**config.mk**
```make
export PLATFORM = asap7
export DESIGN_NAME = freq_div_prog_flat
export DESIGN_NICKNAME = d
export VERILOG_FILES = /design/src/rtl/freq_div_prog_if.sv /design/src/rtl/freq_div_prog.sv /design/src/flat_wrapper.sv
export SDC_FILE = /design/constraint.sdc
export NUM_CORES = 1
export LEC_CHECK = 0
export BUFFER_PORTS_ARGS = -buffer_cell BUFx2_ASAP7_75t_R
export CAP_MARGIN = 15
export CELL_PAD_IN_SITES_DETAIL_PLACEMENT = 1
export CELL_PAD_IN_SITES_GLOBAL_PLACEMENT = 1
export CORE_MARGIN = 1
export CORE_UTILIZATION = 50
export CORNER = BC
export CTS_CLUSTER_DIAMETER = 5
export DETAILED_ROUTE_END_ITERATION = 10
export PLACE_DENSITY_LB_ADDON = 0.1
export SYNTH_ARGS = -nofsm -noshare
export SYNTH_HDL_FRONTEND = slang
export SYNTH_SLANG_ARGS = --single-unit
```
**constraint.sdc**
```tcl
# times in ps, capacitances in fF
create_clock -name clk -period 380 [get_ports clk]
set_clock_uncertainty 20 [all_clocks]
set_input_delay 57 -clock clk [delete_from_list [all_inputs] [get_ports clk]]
set_output_delay 57 -clock clk [all_outputs]
set_load 0.5 [all_outputs]
```
**src/rtl/freq_div_prog_if.sv**
```systemverilog
// freq_div_prog_if: control/status bundle of the programmable divider.
// master drives en/div_val/div_load; slave (divider) drives clk_div/div_tick/div_err.
interface freq_div_prog_if #(
  parameter int WIDTH = 8
);
  logic             en;
  logic [WIDTH-1:0] div_val;
  logic             div_load;
  logic             clk_div;
  logic             div_tick;
  logic             div_err;

  modport master (
    output en, div_val, div_load,
    input  clk_div, div_tick, div_err
  );

  modport slave (
    input  en, div_val, div_load,
    output clk_div, div_tick, div_err
  );
endinterface

```
**src/rtl/freq_div_prog.sv**
```systemverilog
// freq_div_prog: runtime-programmable integer divider, N in 2..2^WIDTH-1.
// Ports: clk, rst_n (async, active low); bus.slave: en, div_val, div_load
// in; clk_div, div_tick, div_err out. Macro FREQ_DIV_ODD50_EN adds a
// falling-edge flop giving 50% duty on odd N.
module freq_div_prog #(
  parameter int WIDTH       = 8,
  parameter int DEFAULT_DIV = 6
) (
  input  logic           clk,
  input  logic           rst_n,
  freq_div_prog_if.slave bus
);
  localparam logic [WIDTH-1:0] DEF_DIV = WIDTH'(DEFAULT_DIV);
  localparam logic [WIDTH-1:0] ONE     = WIDTH'(1);
  localparam logic [WIDTH-1:0] TWO     = WIDTH'(2);

  logic [WIDTH-1:0] cnt_q, cnt_d;
  logic [WIDTH-1:0] act_q, act_d;
  logic [WIDTH-1:0] pend_q, pend_d;
  logic             vld_q, vld_d;
  logic             q_pos_q, q_pos_d;
  logic             tick_q, tick_d;
  logic             err_q, err_d;
  logic [WIDTH:0]   half_pt;
  logic             last;
  logic             load_ok;
  logic             apply;

  always_comb begin
    half_pt = ({1'b0, act_q} + (WIDTH+1)'(1)) >> 1;
    last    = (cnt_q == act_q - ONE);
    load_ok = bus.div_load && (bus.div_val >= TWO);
    err_d   = bus.div_load && (bus.div_val < TWO);
    // pending N lands only where no partial phase can result
    apply   = vld_q && (!bus.en || last);
  end

  always_comb begin
    cnt_d   = (!bus.en || last) ? '0 : cnt_q + ONE;
    act_d   = apply ? pend_q : act_q;
    pend_d  = load_ok ? bus.div_val : pend_q;
    // a load on the wrap edge re-arms for the next boundary
    vld_d   = load_ok || (vld_q && !apply);
    q_pos_d = bus.en && ({1'b0, cnt_d} >= half_pt);
    tick_d  = bus.en && (cnt_d == act_q - ONE);
  end

  always_ff @(posedge clk or negedge rst_n) begin
    if (!rst_n) begin
      cnt_q   <= '0;
      act_q   <= DEF_DIV;
      pend_q  <= DEF_DIV;
      vld_q   <= 1'b0;
      q_pos_q <= 1'b0;
      tick_q  <= 1'b0;
      err_q   <= 1'b0;
    end else begin
      cnt_q   <= cnt_d;
      act_q   <= act_d;
      pend_q  <= pend_d;
      vld_q   <= vld_d;
      q_pos_q <= q_pos_d;
      tick_q  <= tick_d;
      err_q   <= err_d;
    end
  end

`ifdef FREQ_DIV_ODD50_EN
  logic q_neg_q, q_neg_d;

  // gated by odd N so the half-cycle extension stays with the odd period
  // that produced it, even across a reload to an even N
  always_comb begin
    q_neg_d = bus.en && q_pos_q && act_q[0];
  end

  always_ff @(negedge clk or negedge rst_n) begin
    if (!rst_n) begin
      q_neg_q <= 1'b0;
    end else begin
      q_neg_q <= q_neg_d;
    end
  end

  assign bus.clk_div = q_pos_q | q_neg_q;
`else
  assign bus.clk_div = q_pos_q;
`endif

  assign bus.div_tick = tick_q;
  assign bus.div_err  = err_q;
endmodule

```
**src/flat_wrapper.sv**
```systemverilog
// flat-port wrapper written by rule: the top's interface ports become plain ports
module freq_div_prog_flat 
#(
  parameter int WIDTH       = 8,
  parameter int DEFAULT_DIV = 6
)
  (clk, rst_n, bus_en, bus_div_val, bus_div_load, bus_clk_div, bus_div_tick, bus_div_err);
  freq_div_prog_if #(.WIDTH(WIDTH)) bus_i ();
  input  logic clk;
  input  logic rst_n;
  input wire logic [$bits(bus_i.en)-1:0] bus_en;
  input wire logic [$bits(bus_i.div_val)-1:0] bus_div_val;
  input wire logic [$bits(bus_i.div_load)-1:0] bus_div_load;
  output wire logic [$bits(bus_i.clk_div)-1:0] bus_clk_div;
  output wire logic [$bits(bus_i.div_tick)-1:0] bus_div_tick;
  output wire logic [$bits(bus_i.div_err)-1:0] bus_div_err;
  assign bus_i.en = bus_en;
  assign bus_i.div_val = bus_div_val;
  assign bus_i.div_load = bus_div_load;
  assign bus_clk_div = bus_i.clk_div;
  assign bus_div_tick = bus_i.div_tick;
  assign bus_div_err = bus_i.div_err;
  freq_div_prog #(.WIDTH(WIDTH), .DEFAULT_DIV(DEFAULT_DIV)) u_core (.clk(clk), .rst_n(rst_n), .bus(bus_i));
endmodule
```
==> results.toml, run 1 <==
[outcome]
status = "complete, no violations"

[floorplan]
rows = 29
die-area_um2 = 101
die_h_um = 10.0
ios = 15
die_x_um = 10.0
start_util_pct = 51.8
core-area_um2 = 62.6

[synth]
netlist_top_cells_area = "DFFASRHQNx1 33%, XNOR2x2 9.9%, OAI21x1 3.6%"
synth.cell_area_um2 = 32.4
synth.distinct_cells = 39
synthCells = 232
synth_ff_type = "DFFASRHQNx1"
yosysWarnings = 1
synth_seq_cells = 28
yosysMostFrequentCell = "DFFASRHQNx1"
yosysTopAreaCell = "DFFASRHQNx1"
synth_top_area_share_pct = 32.8
synthArstFlopShare_pct = 100
syn_avg_cell_area_um2 = 0.140
yosys-top-cells-count = "28 x DFFASRHQNx1, 22 x INVx1, 20 x XNOR2x2"
ys_seq_area_share_pct = 32.8

[critical_path]
start_kind = "flip-flop"
cp.required_ps = 386
crit_type = "flip-flop to flip-flop"
rrSetupSlack_ps = 30
worst_r2r_path_depth = 10
reg2reg_to = "u_core.bus.clk_div"
cp_max_fo = 19
end_kind = "flip-flop"
arrival_ps = 356
r2r_start = "u_core.act_q[3]"

[power]
p_leak_nw = 18.9
peakVddDrop_mv = 1.77
p_per_area_mw_per_mm2 = 8140
pwr-share-clk_pct = 19.6
comb_power_share_pct = 43.8
power.total_mw = 0.290
p_int_mw = 0.182
power_frac_seq_pct = 36.6
p_sw_share_pct = 37.3
p_switching_mw = 0.108

[finish]
finalNonFillerCells = 329
num-fill-cells = 470
n_antenna_cell = 0
fin_util_pct = 56.9
drive_above_1_share_pct = 33.6
areaGrowthSynthToFinish_pct = 9.95
regArea_um2 = 10.6
multi_input_area_um2 = 19.0
num-nets-final = 284

[routing]
drt_wl_total_um = 552
avgViaCountPerCell = 6.30
drt_iter0_drc = 51
postRouteAntennaNets = 0
dr.pass1.iters = 2
drc = 0
dr_total_vias = 2073
routedWlPerCell_um = 1.68

[global_route]
overflow = 0
grt_max_degree = 29
grt_usage_pct = 7.22
grt_pass1_vias = 2046
grt_first_pass_wirelength_um = 931

[sta]
period_share_pct = 92.2
rsz0062_at_grt = "false"
slew_viol_final = 0
timing.final.ws_setup_ps = 29.6
slew_headroom_pct = 69.5
fin_tns_setup_ps = 0
fmax_ghz = 2.85
period_needed_ps = 350
finalHoldViolCount = 0
setup_violations = 0
worst_pin_slew_ps = 97.4

[placement]
io_buffers = 14
place_ws_ps = 39.1
placed_cells = 325
dp_hpwl_um = 451
gp_congestion = 0.561

[clocking]
clockBufferDepth = 2
cts_tree = "built"
clock-sinks = 28
clkLatencyLatePin_ps = 39
post_cts_resized = 0
cts_buffers = 3
cts.clk_slew.worst_paths_ps = 35
h-tree-depth = 1
ctsRootBufferMaster = "BUFx2"
postCtsHoldBufs = 0
cts_setup_buffers = 0

[hold_path]
hp-class = "input port to asynchronous set/reset pin"

[job]
maxCapViolations = 0
-- per-layer routing --
metal,up-vias,GRT usage [%],wire length [µm]
M1,825,-,-
M2,1179,15.4,217
M3,62,16.2,299
M4,7,1.35,28
M5,0,1.62,7
M6,0,0,0
M7,-,0,0
-- worst max-delay path by stage --
stage,end,cells after the start,start,slack [ps]
final,u_core.bus.clk_div,10,u_core.act_q[3],30
after global routing,u_core.bus.clk_div,10,u_core.act_q[3],22
after CTS,u_core.bus.clk_div,10,u_core.act_q[3],33
after detailed placement,u_core.bus.div_tick,9,u_core.act_q[3],39
after global placement,u_core.bus.clk_div,10,u_core.act_q[4],42
after floorplan,u_core.bus.div_tick,12,u_core.act_q[4],76
-- power by group through the flow --
stage          logic, mW  registers [mW]  clock network, mW
6_report           0.127           0.106             0.0569
5_1_grt            0.132           0.107             0.0612
4_1_cts            0.127           0.106             0.0579
3_5_place_dp       0.127           0.109                  0
3_3_place_gp       0.126           0.109                  0
2_1_floorplan      0.125           0.102                  0
-- kinds of logic after synthesis --
group                  share of synthesized area [%]
AO/OA/AOI/OAI                                   18.7
XOR/XNOR                                        13.1
buffers and inverters                           8.33
flip-flops                                      32.8
other                                          0.135
AND/OR/NAND/NOR                                 27.0
-- flip-flops by register name, summed over array words and instances, names as in the netlist --
name                 cells
u_core.cnt_q             8
u_core.bus.div_tick      1
u_core.bus.clk_div       1
u_core.pend_q            8
u_core.vld_q             1
u_core.act_q             8
u_core.bus.div_err       1
-- worst max-delay path, cell delays in order, from the launching register on --
cell         delay, ps
DFFASRHQNx1         65
AND4x1              30
OR3x1               22
OA211x2             27
AND5x1              20
AO31x2              43
BUFx3               34
OA21x2              21
OAI21x1              9
AO211x2             23
OA211x2             19
-- cells in the final DEF (no fill, tap or decap), drive strengths merged --
cell type   n
OR2         8
AO31        1
AND4        5
AOI21       9
AO211       1
NAND2      14
OA211       6
DFFASRHQN  28
AND2       10
AND3       11
AOI22       1
AO22        1
OA22        1
XOR2        2
OR3        13
OAI22       1
NOR2       17
AO21       12
OR4         5
TIEHI      28
XNOR2      24
INV        23
OA21        9
BUF        25
OAI21      10
AO221       1
NOR3        2
AND5        3
-- per-stage QoR --
step           hold slack [ps]  cell area (µm²)
2_1_floorplan             11.2             33.6
3_3_place_gp              18.1             35.2
3_5_place_dp              18.3             35.2
4_1_cts                   7.06             35.6
5_1_grt                   4.93             35.6
6_report                  6.38             35.6
-- area by class of cell --
cell class              count  area share (%)
flip-flops and latches     28            29.8
multi-input cells         167            53.5
repair buffers             21            4.58
inverters                  23            2.87
tie cells                  28            3.44
clock buffers               4            1.11
well taps                  58            4.75
(Power assumes the default switching activity.)
==> run 2, diff against run 1 <==
==> constraint.sdc (replaced) <==
# times in ps, capacitances in fF
create_clock -name clk -period 325 [get_ports clk]
set_clock_uncertainty 20 [all_clocks]
set_input_delay 48.75 -clock clk [delete_from_list [all_inputs] [get_ports clk]]
set_output_delay 48.75 -clock clk [all_outputs]
set_load 0.5 [all_outputs]
==> results.toml, run 2 (synthesized netlist as in run 1, its figures left out) <==
[placement]
dpl_cell_area_um2 = 35.6
gp_congestion = 0.551
dp_hpwl_um = 458
io_buffers = 14
placed_cells = 329

[sta]
slew_headroom_pct = 70.0
fin_tns_setup_ps = 0
fmax_ghz = 3.14
setup_violations = 0
worst_pin_slew_ps = 96.0
hold_slack_ps = -1.33
slew_viol_final = 0
finalHoldViolCount = 5
period_needed_ps = 319
period_share_pct = 98.0

[global_route]
overflow = 0
grt_max_degree = 29
grt_usage_pct = 7.37
grt_first_pass_wirelength_um = 946
grt_pass1_vias = 2030

[critical_path]
arrival_ps = 324
end_kind = "flip-flop"
start_kind = "flip-flop"
crit_type = "flip-flop to flip-flop"
cp.required_ps = 331
cp_max_fo = 13

[floorplan]
die_h_um = 10.0
die_x_um = 10.0
ios = 15
core-area_um2 = 62.6
start_util_pct = 51.8
die-area_um2 = 101
rows = 29

[routing]
drc = 0
dr.pass1.iters = 3
drt_wl_total_um = 572
postRouteAntennaNets = 0
routedWlPerCell_um = 1.67
dr_total_vias = 2085
drt_iter0_drc = 57
avgViaCountPerCell = 6.08

[finish]
final_cell_mix = "28 x DFFASRHQNx1, 28 x TIEHIx1, 25 x BUFx2"
n_antenna_cell = 0
num-nets-final = 299
drive_above_1_share_pct = 37.5
fin_util_pct = 58.7
largestRegisters = "u_core.act_q: 8 flops, u_core.cnt_q: 8 flops, u_core.pend_q: 8 flops"
finalNonFillerCells = 343
areaGrowthSynthToFinish_pct = 13.4
stdcell_area_um2 = 36.7
num-fill-cells = 461

[outcome]
violations = "hold timing"
status = "finished with violations"

[clocking]
clock-sinks = 28
h-tree-depth = 1
clkLatencyLatePin_ps = 39
ctsRootBufferMaster = "BUFx2"
cts_tree = "built"
cts_buffers = 3
clockBufferDepth = 2
cts.clk_slew.worst_paths_ps = 36

[power]
peakVddDrop_mv = 2.58
p_leak_nw = 19.8
p_per_area_mw_per_mm2 = 9010

[job]
maxCapViolations = 0

[hold_path]
hp-class = "input port to asynchronous set/reset pin"
-- run 2: changes by cell type in the layout (fill, tap and decap cells not counted) --
cell    before  now
BUFx2       17   25
BUFx3        7   13
AND3x1      11   10
AND3x2       0    1
AND4x1       5    4
AND4x2       0    1
BUFx6f       0    1
BUFx8        1    0
-- run 2: timing repair --
action	CTS	global route
endpoints found under the hold margin	2	6
gates resized for setup	0	2
setup buffers	0	3
hold buffers	2	6
setup endpoints to repair	0	2
-- run 2: final cells by class --
type                            instances  area [µm²]  share of cell area [%]
Clock buffer                            3       0.219                   0.595
Inverter                               23        1.02                    2.78
Multi-Input combinational cell        167        19.1                    51.9
Sequential cell                        28        10.6                    28.9
Tap cell                               58        1.69                    4.61
Tie cell                               28        1.22                    3.33
Timing Repair Buffer                   36        2.89                    7.86
-- run 2: worst paths after layout --
kind | startpoint | to | slack (ps) | cells after the start
worst max-delay path | u_core.act_q[2] | u_core.bus.div_tick | 6 | 10
worst min-delay path | rst_n | u_core.pend_q[0] | -1 | 1
worst max register to register | u_core.act_q[2] | u_core.bus.div_tick | 6 | 10
worst min register to register | u_core.vld_q | u_core.vld_q | 19 | 1
max in group asynchronous | rst_n | u_core.act_q[2] | 243 | 1
min in group clk | bus_div_load | u_core.pend_q[1] | 9 | 2
-- run 2: critical path: stages (launching register included) --
cell	delay, ps
DFFASRHQNx1	62
AND4x2	35
OR3x1	14
OA211x2	19
AND5x1	32
AO31x2	19
BUFx6f	19
NOR2x2	16
XNOR2x2	23
AND4x1	22
AND4x1	22
-- run 2: metal layers --
layer	GRT usage, %	share of wire (%)	wire (µm)	up-vias
M3	16.8	55	315	44
M2	15.5	39	224	1179
M4	1.71	4.4	25	7
M1	-	-	-	855
M5	1.40	1.2	7	0
M7	0	0	0	-
M6	0	0	0	0
-- run 2: power breakdown --
part	switching [mW]	internal, mW
registers	0.0158	0.108
clock network	0.0399	0.0128
logic	0.0716	0.0825
-- run 2: through the flow --
step           total power [mW]  worst slack [ps]
2_1_floorplan             0.265              20.7
6_report                  0.331              6.47
4_1_cts                   0.328              2.34
3_3_place_gp              0.277              11.9
5_1_grt                   0.342           -0.0348
3_5_place_dp              0.278              9.07
